File: config.mk
export PLATFORM = asap7
export DESIGN_NAME = sum_accumulator
export DESIGN_NICKNAME = d
export VERILOG_FILES = /design/src/rtl/sum_accumulator_pkg.sv /design/src/rtl/sum_accumulator_sat_add.sv /design/src/rtl/sum_accumulator.sv
export SDC_FILE = /design/constraint.sdc
export NUM_CORES = 1
export LEC_CHECK = 0
export BUFFER_PORTS_ARGS = -buffer_cell BUFx2_ASAP7_75t_R
export CAP_MARGIN = 20
export CORE_MARGIN = 0.75
export CORE_UTILIZATION = 53
export CORNER = TC
export CTS_BUF_LIST = BUFx8_ASAP7_75t_R
export CTS_CLUSTER_SIZE = 30
export DETAILED_ROUTE_END_ITERATION = 8
export PLACE_DENSITY = 0.78
export SLEW_MARGIN = 20
export SYNTH_ARGS = -nofsm -noshare
export SYNTH_HDL_FRONTEND = slang
export SYNTH_HIERARCHICAL = 1
export SYNTH_MINIMUM_KEEP_SIZE = 0
export SYNTH_SLANG_ARGS = --single-unit
File: constraint.sdc
# times in ps, capacitances in fF
create_clock -name clk -period 546 [get_ports clk]
set_clock_uncertainty 20 [all_clocks]
set_input_delay 54.6 -clock clk [delete_from_list [all_inputs] [get_ports clk]]
set_output_delay 54.6 -clock clk [all_outputs]
set_load 0.5 [all_outputs]
File: src/rtl/sum_accumulator_pkg.sv
// Shared definitions for the frame accumulator: FSM state codes and the
// default widths used by the adder benches.
package sum_accumulator_pkg;

  localparam logic [0:0] S_ACC  = 1'b0;
  localparam logic [0:0] S_HOLD = 1'b1;

  localparam int DEF_IN_W  = 5;
  localparam int DEF_ACC_W = 8;
  localparam int DEF_N     = 8;

endpackage

File: src/rtl/sum_accumulator_sat_add.sv
// Combinational saturating adder: sign-extends the sample, adds it to the
// accumulator one bit wider than the accumulator, then clamps the result
// to the signed ACC_W range.
module sat_add
  import sum_accumulator_pkg::*;
#(
  parameter int IN_W  = DEF_IN_W,
  parameter int ACC_W = DEF_ACC_W
) (
  input  logic signed [ACC_W-1:0] acc,
  input  logic signed [IN_W-1:0]  din,
  output logic signed [ACC_W-1:0] sum,
  output logic                    ovf
);

  // Returns {overflow, clamped sum}; the extra top bit of the wide sum
  // disagrees with the ACC_W sign bit exactly when the result left range.
  function automatic logic [ACC_W:0] sat_sum(input logic [ACC_W-1:0] a,
                                             input logic [IN_W-1:0]  b);
    logic [ACC_W:0] wide;
    wide = {a[ACC_W-1], a} + {{(ACC_W+1-IN_W){b[IN_W-1]}}, b};
    if (wide[ACC_W] != wide[ACC_W-1]) begin
      if (wide[ACC_W]) return {1'b1, 1'b1, {(ACC_W-1){1'b0}}};
      else             return {1'b1, 1'b0, {(ACC_W-1){1'b1}}};
    end
    return {1'b0, wide[ACC_W-1:0]};
  endfunction

  // Split the packed function result into sum and overflow.
  always_comb begin
    logic [ACC_W:0] r;
    r   = sat_sum(acc, din);
    ovf = r[ACC_W];
    sum = r[ACC_W-1:0];
  end

endmodule

File: src/rtl/sum_accumulator.sv
// Frame accumulator for the adder output: sums N accepted samples with
// saturation, presents the frame total on a valid/ready port, then starts
// the next frame from zero.
module sum_accumulator
  import sum_accumulator_pkg::*;
#(
  parameter int IN_W  = DEF_IN_W,
  parameter int N     = DEF_N,
  parameter int ACC_W = DEF_ACC_W
) (
  input  logic                    clk,
  input  logic                    rst,
  input  logic                    clear,
  input  logic                    in_valid,
  output logic                    in_ready,
  input  logic signed [IN_W-1:0]  in_data,
  output logic                    out_valid,
  input  logic                    out_ready,
  output logic signed [ACC_W-1:0] out_sum,
  output logic                    out_sat
);

  localparam int CNT_W = (N > 1) ? $clog2(N) : 1;

  logic [0:0]              state;
  logic signed [ACC_W-1:0] acc;
  logic [CNT_W-1:0]        cnt;
  logic                    sat_flag;
  logic signed [ACC_W-1:0] acc_next;
  logic                    acc_ovf;
  logic                    last_sample;

  sat_add #(
    .IN_W (IN_W),
    .ACC_W(ACC_W)
  ) u_sat_add (
    .acc(acc),
    .din(in_data),
    .sum(acc_next),
    .ovf(acc_ovf)
  );

  assign in_ready    = (state == S_ACC) && !rst;
  assign last_sample = (cnt == CNT_W'(N - 1));

  // Frame FSM: accumulate N samples, hold the total until taken downstream.
  // rst beats clear, and clear beats any accept or output handshake.
  always_ff @(posedge clk) begin
    if (rst) begin
      state     <= S_ACC;
      acc       <= '0;
      cnt       <= '0;
      sat_flag  <= 1'b0;
      out_valid <= 1'b0;
      out_sum   <= '0;
      out_sat   <= 1'b0;
    end else if (clear) begin
      state     <= S_ACC;
      acc       <= '0;
      cnt       <= '0;
      sat_flag  <= 1'b0;
      out_valid <= 1'b0;
    end else begin
      case (state)
        S_ACC: begin
          if (in_valid) begin
            if (last_sample) begin
              out_sum   <= acc_next;
              out_sat   <= sat_flag | acc_ovf;
              out_valid <= 1'b1;
              acc       <= '0;
              cnt       <= '0;
              sat_flag  <= 1'b0;
              state     <= S_HOLD;
            end else begin
              acc      <= acc_next;
              sat_flag <= sat_flag | acc_ovf;
              cnt      <= cnt + CNT_W'(1);
            end
          end
        end
        default: begin
          if (out_ready) begin
            out_valid <= 1'b0;
            state     <= S_ACC;
          end
        end
      endcase
    end
  end

endmodule
* After elaboration in Yosys (flattened, before gate mapping)
Index checks and enable logic that the tools add are counted.
** Storage, ports and cells
- Word-level logic and storage cells :: 38
- Register bits after elaboration :: 23
- Output and inout bits :: 11
** Cells by class
- Add/sub/neg operators :: 2
- Equality and inequality tests :: 3
- Reductions and logical operators :: 8
- Bitwise logic cells :: 3
- Multiplexer cells :: 15
** Operator list (number)
- 2-to-1 mux 9 bit :: 2
- 2-to-1 mux 8 bit :: 2
- 2-to-1 mux 1 bit :: 10
- adder 8 x 5 -> 9 bit :: 1
- AND reduction 4 bit :: 1
- nonzero test 2 bit :: 2
- adder 3 x 1 -> 3 bit, second input constant :: 1
- equality test 3 bit, second input constant :: 1
- 2-to-1 mux 3 bit :: 1
- AND reduction 3 bit :: 1
- != test 2 bit, second input constant :: 1
- NOT 1 bit :: 2
- AND reduction 2 bit :: 1
- OR reduction 2 bit :: 1
- logical AND 1 bit :: 1
- zero test 1 bit :: 1
- != test 1 bit :: 1
- bitwise OR 1 bit :: 1

* Logic depth before layout (Yosys ltp)
Gate-level depths: netlist of run 1.
- Depth after elaboration :: 6
- Gate-level depth with buffers :: 12
- Gate-level depth less buffers :: 11

* Hierarchy
The synthesis of run 1 kept the hierarchy.
** By module, submodules not included
- sum_accumulator :: area each 14.084 um^2, times used 1, cells each 105
- sat_add :: area each 6.371 um^2, times used 1, cells each 57

* Least setup slack after synthesis of run 1
OpenSTA, ideal clock, no wires.
- Kind :: register -> register
- Start point :: reg acc[1]
- End point :: reg out_sum[0]
- Arrival time :: 471.3 ps
- Cell stages (with the launch flop) :: 13
- Period minus slack after synthesis :: 498.1 ps
- Slack :: 47.9 ps
- Path through :: DFFHQNx1 > INVx1 > AND3x1 > OA222x2 > BUFx6f > MAJx2 > AO22x1 > OA21x2 > FAx1 > NOR2x1 > OA21x2 > OR4x1 > OA211x2
** Between the ends
- Cells in the longest elaborated chain, start to end :: 4
** Ends and longest elaborated chain
- start: declaration :: RTL line sum_accumulator.sv:26 : logic signed [ACC_W-1:0] acc;
- start signal: assignment :: RTL line sum_accumulator.sv:76 : acc <= acc_next;
- adder 8 x 5 -> 9 bit (*) :: RTL line sum_accumulator_sat_add.sv:21 : wide = {a[ACC_W-1], a} + {{(ACC_W+1-IN_W){b[IN_W-1]}}, b};
- 2-to-1 mux 8 bit / != test 1 bit (equally long branches) :: RTL line sum_accumulator_sat_add.sv:23, sum_accumulator_sat_add.sv:22
- 2-to-1 mux 9 bit / 2-to-1 mux 1 bit (equally long branches) :: RTL line sum_accumulator_sat_add.sv:22 : if (wide[ACC_W] != wide[ACC_W-1]) begin
- 2-to-1 mux 9 bit (*) :: RTL line sum_accumulator_sat_add.sv:26 : return {1'b0, wide[ACC_W-1:0]};
- via acc_next[0] :: RTL line sum_accumulator.sv:29 : logic signed [ACC_W-1:0] acc_next;
- end signal: assignment :: RTL line sum_accumulator.sv:68 : out_sum <= acc_next;
- end: declaration :: RTL line sum_accumulator.sv:19 : output logic signed [ACC_W-1:0] out_sum,
Mark *: on every way through the listed nets, which the timed path passes. The rest lies on a longest branch. The select of a mux whose other input is x is not followed.
A chain may end at the register's enable or synchronous reset.

* Final worst setup path of run 1
- Start point :: reg acc[1]
- End point :: reg out_sum[6]
Same word-level chain as after synthesis.

==> results of run 1 <==
[how the worst min path moves through the flow]
stage          slack (ps)                   start                endpoint  cells after the start
2_1_floorplan          44  out_valid$_SDFFE_PP0P_  out_valid$_SDFFE_PP0P_                      2
3_3_place_gp           46  out_valid$_SDFFE_PP0P_  out_valid$_SDFFE_PP0P_                      2
3_5_place_dp           48  out_valid$_SDFFE_PP0P_  out_valid$_SDFFE_PP0P_                      2
4_1_cts                15               out_ready        state$_SDFF_PP0_                      3
5_1_grt                15               out_ready        state$_SDFF_PP0_                      3
6_report               16               out_ready        state$_SDFF_PP0_                      3
[final cells by class]
cell class / instances / share of cell area [%]
Clock buffer: 3 / 2.27
Multi-Input combinational cell: 104 / 50.6
Tap cell: 44 / 5.55
Timing Repair Buffer: 22 / 7.06
Sequential cell: 23 / 29.0
Clock inverter: 1 / 0.252
Inverter: 28 / 5.30
[registers in the layout, summed over array words and instances, names as in the netlist]
signal,flops
acc,8
cnt,3
out_sat,1
out_sum,8
out_valid,1
sat_flag,1
state,1
[synth_stat cells, types with 2 or more instances]
cell type  number
AND2x2          6
AND3x1          5
AO21x1          9
AOI21x1         2
BUFx3           2
BUFx6f          4
DFFHQNx1       23
FAx1            2
INVx1          28
MAJx2           4
NAND2x1         9
NOR2x1          2
OA211x2        18
OA21x2          6
OAI21x1         3
OR2x2           6
OR3x1           4
OR4x1           9
XNOR2x2         7
XOR2x2          3
[tightest hold or removal path: cells and delay by family]
family                 cells  cell delay, ps
AND/OR/NAND/NOR            1              18
buffers and inverters      1              14
AO/OA/AOI/OAI              1               8
[logic make-up after synthesis]
family	after synthesis	share of synthesized area, %
compound gates	41	22.3
fa+ha+maj	6	4.56
buf+inv	35	10.0
flops	23	32.8
simple gates	46	21.6
xor+xnor	11	8.70
[power by group through the flow]
stage	Sequential, mW	Clock (mW)	Combinational (mW)
global route	0.0525	0.0368	0.0295
global placement	0.0542	0	0.0268
floorplan	0.0542	0	0.0238
detailed placement	0.0543	0	0.0269
CTS	0.0526	0.0351	0.0271
finish	0.0526	0.0349	0.0281
[layer usage]
| layer | vias to the layer above | track usage, % | part of all wire, % |
|---|---|---|---|
| M1 | 585 | - | - |
| M2 | 731 | 16.3 | 42 |
| M3 | 59 | 13.6 | 47 |
| M4 | 9 | 1.85 | 8.2 |
| M5 | 0 | 2.48 | 2.2 |
| M6 | 0 | 0 | 0 |
| M7 | - | 0 | 0 |
[layout by cell type (no fill, tap or decap), types with 2 or more instances in the layout]
cell type	count
INVx1	28
BUFx3	2
AOI21x1	2
BUFx2	20
OA211x2	18
NAND2x1	9
OR2x2	6
OAI21x1	3
AND3x1	5
OA21x2	6
MAJx2	4
XNOR2x2	7
AND2x2	6
OR3x1	4
NOR2x1	2
OR4x1	9
DFFHQNx1	23
BUFx8	3
XOR2x2	3
AO21x1	9
FAx1	2
[per-stage QoR]
stage               total power [mW]  cells
floorplan                     0.0780    162
global placement              0.0810    219
detailed placement            0.0812    219
CTS                            0.115    223
global route                   0.119    225
finish                         0.116    225
==> impl_metrics.toml, run 1 <==
[synthesis]
synth_top_area_share_pct = 32.8
synthCells = 162
synth-seq-area-share_pct = 32.8
synth.area.top_cells = "DFFHQNx1 (33%), OA211x2 (10%), INVx1 (6.0%), XNOR2x2 (5.5%), OR4x1 (4.5%)"
yosysWarnings = 33
async_flop_share_pct = 0
synth_fp_nets = 174
ys_types = 30
synth.largest_area_cell = "DFFHQNx1"
synth.ff_latch_count = 23
synthFlopType = "DFFHQNx1"
synth_area_um2 = 20.5
avgSynthCellArea_um2 = 0.126

[global_route]
overflow = 0
grt.total_usage_pct = 7.04
grt_pass1_vias = 1342
grt_start_max_net_pins = 33
grt_pass1_wl_um = 545

[place]
dp_slack_ps = 21.0
dpl.hpwl_um = 244
placed_area_um2 = 22.4
portBuffers = 20
place_congestion = 0.493

[clock_network]
holdBufCountCts = 0
cts_made_buffers = 3
cts-htree-levels = 1
cts.clk_slew.worst_paths_ps = 17
cts.sinks = 23
clock_latency_ps = 46
clk_path_buf_depth = 2
cts_setup_buffers = 0
cts_tree = "built"
cts-resized-gates = 0
cts_root_buf = "BUFx8"

[detailed_routing]
wl_um = 317
route.m3.wl_um = 148
antenna_left = 0
wl_per_cell_um = 1.41
dr_wl_m4_um = 26
route.detailed.drc = 0
viasPerCell = 6.15
via_count = 1384
wl_m2_um = 134
drt_first_pass_iters = 3
drt_iter0_drc = 41

[critical_path]
r2r-start = "acc[1]$_SDFFE_PP0P_"
timing.reg2reg.setup_slack_ps = 55
crit_family = "compound AO/OA/AOI/OAI gates"
max_stage_delay_ps = 76
crit_start = "acc[1]$_SDFFE_PP0P_"
criticalPathCategory = "reg2reg"
cp_slowest_cell = "FAx1"
worstPathArrival_ps = 514
path_cells = "INVx1, AND3x1, OA222x2, MAJx2, AO22x1, OA21x2, FAx1, BUFx3, NOR2x1, AO21x1, OR4x1, OA211x2"
cp.depth = 12
crit_path_start_kind = "flip-flop"
reg2regPathDepth = 12
path_max_fanout = 7
timing.rr.end = "out_sum[6]$_SDFFE_PP0P_"
cp-end-kind = "flip-flop"
required_ps = 569
cp-endpoint = "out_sum[6]$_SDFFE_PP0P_"
path_buf_inv = 2

[worst_hold_path]
hold_path_class = "in2reg"

[cells_and_area]
areaGrowthSynthToFinish_pct = 13.0
antenna_cells = 0
post-route-util_pct = 63.2
final_net_count = 194
fin_area_um2 = 23.1
regArea_um2 = 6.71
num-fill-cells = 199
multiInputGateArea_um2 = 11.7
layout-drive-gt1-share_pct = 43.6

[pwr]
leakage_nw = 19.8
irDropWorstVdd_mv = 1.80
p_sw_share_pct = 26.1
clkPwrFrac_pct = 30.2
net-switching-power_mw = 0.0301
p_int_mw = 0.0854
combPwrFrac_pct = 24.3
power.density_mw_per_mm2 = 5000
power_frac_seq_pct = 45.5

[floorplanning]
die_h_um = 7.71
initial_core_util_pct = 55.9
dieArea_um2 = 59.5
io_pins = 21
die_w_um = 7.71
num_rows = 22
core-area_um2 = 36.6

[sta]
setup_violations = 0
max_freq_ghz = 2.04
worst_pin_slew_ps = 127
max_slew_margin_pct = 60.3
tns_ps = 0
min_period_ps = 491
worst_slack_ps = 54.9
final_hold_viol_count = 0
rsz0062_at_grt = "no"
whs_ps = 16.0
fin_crit_sh_pct = 89.9
drv_slew = 0

[run_status]
outcome = "finished, final reports clean"

[job]
cap_violations = 0
Power figures use the tool's default switching activity.
==> run 2: changes to the inputs <==
==> constraint.sdc (replaced) <==
# times in ps, capacitances in fF
create_clock -name clk -period 546 [get_ports clk]
set_clock_uncertainty 20 [all_clocks]
set_input_delay 109.2 -clock clk [delete_from_list [all_inputs] [get_ports clk]]
set_output_delay 109.2 -clock clk [all_outputs]
set_load 0.5 [all_outputs]
==> impl_metrics.toml, run 2 (synthesis results as in run 1) <==
[sta]
worst_slack_ps = 28.9
rsz0062_at_grt = "no"
setup_violations = 0
fin_crit_sh_pct = 94.7
final_hold_viol_count = 0
min_period_ps = 517
max_freq_ghz = 1.93
tns_ps = 0
whs_ps = 48.1
max_slew_margin_pct = 49.4
drv_slew = 0
worst_pin_slew_ps = 162

[detailed_routing]
route.detailed.drc = 0
wl_um = 333
viasPerCell = 6.28
drt_first_pass_iters = 2
via_count = 1412
wl_per_cell_um = 1.48
drt_iter0_drc = 30
antenna_left = 0

[critical_path]
reg2regPathDepth = 11
path_max_fanout = 5
cp_slowest_cell = "FAx1"
cp-end-kind = "flip-flop"
required_ps = 569
timing.reg2reg.setup_slack_ps = 29
timing.rr.end = "out_sum[0]$_SDFFE_PP0P_"
cp_common_cell = "OA21x2"
r2r-start = "acc[2]$_SDFFE_PP0P_"
worstPathArrival_ps = 540
path_cells = "INVx1, AND2x2, OA222x2, MAJx2, AO22x1, OA21x2, FAx1, NOR2x1, OA21x2, OR4x1, OA211x2"
crit_path_start_kind = "flip-flop"
max_stage_delay_ps = 117
criticalPathCategory = "reg2reg"

[pwr]
power.density_mw_per_mm2 = 4970
irDropWorstVdd_mv = 1.84
leakage_nw = 19.9

[clock_network]
cts.clk_slew.worst_paths_ps = 16
cts-resized-gates = 0
cts_made_buffers = 3
clk_path_buf_depth = 2
cts-htree-levels = 1
cts_tree = "built"
cts_setup_buffers = 0
holdBufCountCts = 0
cts.sinks = 23
cts_root_buf = "BUFx8"
clock_latency_ps = 46

[cells_and_area]
antenna_cells = 0
regArea_um2 = 6.71
reg.largest.list = "acc (8), out_sum (8), cnt (3)"
post-route-util_pct = 63.2
multiInputGateArea_um2 = 11.7
final_net_count = 194
areaGrowthSynthToFinish_pct = 13.0
stdcell_count = 225
num-fill-cells = 210
layout-drive-gt1-share_pct = 43.1
final_common_cell = "INVx1"
final_cell_mix = "INVx1 (29), DFFHQNx1 (23), BUFx2 (20), OA211x2 (18)"

[global_route]
grt_start_max_net_pins = 33
grt.total_usage_pct = 7.63
overflow = 0
grt_pass1_wl_um = 579
grt_pass1_vias = 1375

[floorplanning]
dieArea_um2 = 59.5
die_h_um = 7.71
die_w_um = 7.71
io_pins = 21
num_rows = 22
core-area_um2 = 36.6
initial_core_util_pct = 55.9

[place]
dpl.hpwl_um = 255
dp_cells = 221
portBuffers = 20
dp_slack_ps = -21.2
place_congestion = 0.494

[run_status]
outcome = "finished, final reports clean"

[worst_hold_path]
holdCritStartpoint = "sat_flag$_SDFFE_PP0P_"
min_delay_worst_endpoint = "sat_flag$_SDFFE_PP0P_"
hold_path_class = "reg2reg"
whs_path_depth = 2

[job]
cap_violations = 0
## run 2: per-stage QoR
stage / cell area [um^2] / total power, mW
2_1_floorplan: 20.5 / 0.0780
3_3_place_gp: 22.5 / 0.0814
3_5_place_dp: 22.5 / 0.0817
4_1_cts: 23.1 / 0.115
5_1_grt: 23.1 / 0.118
6_report: 23.1 / 0.115
## run 2: worst max path at each step
stage | start | endpoint | depth (start not counted)
after detailed placement | in_data[2] | out_sum[0]$_SDFFE_PP0P_ | 11
after global routing | acc[1]$_SDFFE_PP0P_ | out_sum[6]$_SDFFE_PP0P_ | 11
after CTS | acc[2]$_SDFFE_PP0P_ | out_sum[0]$_SDFFE_PP0P_ | 11
after floorplan | in_data[0] | out_sum[0]$_SDFFE_PP0P_ | 11
after global placement | in_data[2] | out_sum[6]$_SDFFE_PP0P_ | 11
final | acc[2]$_SDFFE_PP0P_ | out_sum[0]$_SDFFE_PP0P_ | 11
## run 2: routing by layer
| layer | vias up | routed length (um) | track usage (%) |
|---|---|---|---|
| M7 | - | 0 | 0 |
| M6 | 0 | 0 | 0 |
| M5 | 0 | 7 | 2.71 |
| M4 | 11 | 31 | 2.70 |
| M3 | 68 | 156 | 15.0 |
| M2 | 749 | 137 | 16.8 |
| M1 | 584 | - | - |
## run 2: final cells by class
cell class / instances / area share (%)
tap: 44 / 5.55
sequential: 23 / 29.0
clock buffer: 3 / 2.27
clock inverter: 1 / 0.189
inverter: 28 / 5.30
multi-input combinational: 104 / 50.6
timing repair buffer: 22 / 7.07
## run 2: power breakdown
part	switching, mW	internal (mW)
Combinational	0.0137	0.0140
Clock	0.0155	0.0191
Sequential	0.000891	0.0517
Total	0.0301	0.0848
## run 2: worst max-delay path: cells and delay by family (launching register included)
| kind | cells | cell delay, ps |
|---|---|---|
| simple gates | 3 | 110 |
| flops | 1 | 57 |
| fa+ha+maj | 2 | 142 |
| buf+inv | 1 | 29 |
| compound gates | 5 | 155 |
==> run 3: changes to the inputs <==
--- a/config.mk
+++ b/config.mk
@@ -7,6 +7,7 @@
 export LEC_CHECK = 0
 export BUFFER_PORTS_ARGS = -buffer_cell BUFx2_ASAP7_75t_R
 export CAP_MARGIN = 20
+export CORE_ASPECT_RATIO = 0.7
 export CORE_MARGIN = 0.75
 export CORE_UTILIZATION = 53
 export CORNER = TC
==> impl_metrics.toml, run 3 (synthesis results as in run 1) <==
[pwr]
leakage_nw = 19.9
power.density_mw_per_mm2 = 5000
p_total_mw = 0.115
irDropWorstVdd_mv = 1.68

[detailed_routing]
wl_um = 335
drt_first_pass_iters = 2
drt_iter0_drc = 52
viasPerCell = 6.81
antenna_left = 0
wl_per_cell_um = 1.53
route.detailed.drc = 0
via_count = 1492

[sta]
min_period_ps = 513
setup_violations = 0
fin_crit_sh_pct = 93.9
max_freq_ghz = 1.95
worst_pin_slew_ps = 157
max_slew_margin_pct = 51.0
rsz0062_at_grt = "no"
worst_slack_ps = 33.5
tns_ps = 0
drv_slew = 0
final_hold_viol_count = 0

[cells_and_area]
final_net_count = 194
reg.largest.list = "acc (8), out_sum (8), cnt (3)"
layout-drive-gt1-share_pct = 43.1
antenna_cells = 0
num-fill-cells = 198
areaGrowthSynthToFinish_pct = 12.1
fin_area_um2 = 22.9
final_cell_mix = "INVx1 (29), DFFHQNx1 (23), BUFx2 (20), OA211x2 (18)"
final_common_cell = "INVx1"

[critical_path]
cp_slowest_cell = "FAx1"
worstPathArrival_ps = 534
r2r-start = "acc[1]$_SDFFE_PP0P_"
max_stage_delay_ps = 115
timing.rr.end = "out_sum[2]$_SDFFE_PP0P_"
timing.reg2reg.setup_slack_ps = 34
cp_common_cell = "OA21x2"
reg2regPathDepth = 11
criticalPathCategory = "in2reg"
cp-endpoint = "out_sum[2]$_SDFFE_PP0P_"
required_ps = 567
cp-end-kind = "flip-flop"
crit_start = "in_data[2]"
path_max_fanout = 5
path_cells = "BUFx2, AO21x1, OA222x2, MAJx2, AO22x1, OA21x2, FAx1, NOR2x1, OA21x2, OR4x1, OA211x2"
crit_path_start_kind = "primary input"

[clock_network]
cts.sinks = 23
cts-resized-gates = 0
cts.clk_slew.worst_paths_ps = 16
clock_latency_ps = 45
cts_setup_buffers = 0
holdBufCountCts = 0
cts_tree = "built"
cts-htree-levels = 1
cts_root_buf = "BUFx8"
cts_made_buffers = 3
clk_path_buf_depth = 2

[place]
placed_area_um2 = 22.4
dp_slack_ps = -11.5
portBuffers = 20
dpl.hpwl_um = 257
place_congestion = 0.487

[floorplanning]
num_rows = 19
die_h_um = 6.70
die_w_um = 8.93
dieArea_um2 = 59.8
initial_core_util_pct = 53.9
io_pins = 21
core-area_um2 = 38.0

[global_route]
grt.total_usage_pct = 7.67
grt_pass1_vias = 1379
grt_pass1_wl_um = 585
overflow = 0
grt_start_max_net_pins = 33

[worst_hold_path]
whs_path_depth = 2
hold_path_class = "reg2reg"

[job]
cap_violations = 0

[run_status]
outcome = "finished, final reports clean"
## run 3: per-layer routing
layer | global-route usage [%] | wire length, um
M2 | 17.4 | 136
M3 | 16.0 | 169
M4 | 2.80 | 24
M5 | 1.00 | 4
M6 | 0 | 0
M7 | 0 | 0
## run 3: how the worst min path moves through the flow
stage	start	endpoint
2_1_floorplan	out_valid$_SDFFE_PP0P_	out_valid$_SDFFE_PP0P_
3_3_place_gp	out_valid$_SDFFE_PP0P_	out_valid$_SDFFE_PP0P_
3_5_place_dp	out_valid$_SDFFE_PP0P_	out_valid$_SDFFE_PP0P_
4_1_cts	out_valid$_SDFFE_PP0P_	out_valid$_SDFFE_PP0P_
5_1_grt	out_valid$_SDFFE_PP0P_	out_valid$_SDFFE_PP0P_
6_report	out_valid$_SDFFE_PP0P_	out_valid$_SDFFE_PP0P_
## run 3: power by group
part | internal [mW] | switching [mW] | leakage, nW
combinational | 0.0140 | 0.0136 | 14.0
clock | 0.0191 | 0.0154 | 0.742
sequential | 0.0517 | 0.000897 | 5.07
## run 3: area by class of cell
| type | instances | area, um^2 | area share (%) |
|---|---|---|---|
| repair buffers | 22 | 1.63 | 7.12 |
| multi-input cells | 104 | 11.7 | 51.0 |
| flip-flops and latches | 23 | 6.71 | 29.2 |
| clock buffers | 3 | 0.525 | 2.29 |
| clock inverters | 1 | 0.0437 | 0.191 |
| inverters | 28 | 1.22 | 5.34 |
| well taps | 38 | 1.11 | 4.83 |
## run 3: stage by stage
stage / util (%) / cells / hold WS, ps
after global routing: 60.4 / 219 / 49.5
final: 60.4 / 219 / 45.6
after CTS: 60.4 / 219 / 46.5
after floorplan: - / 162 / 43.8
after global placement: 58.9 / 215 / 45.2
after detailed placement: 58.9 / 215 / 46.5
## run 3: critical path, delay by kind of cell
kind / cells / cell delay, ps
and+or+nand+nor: 2 / 83
AOI/OAI and AO/OA: 6 / 175
adders and majority gates: 2 / 142
buffers and inverters: 1 / 22
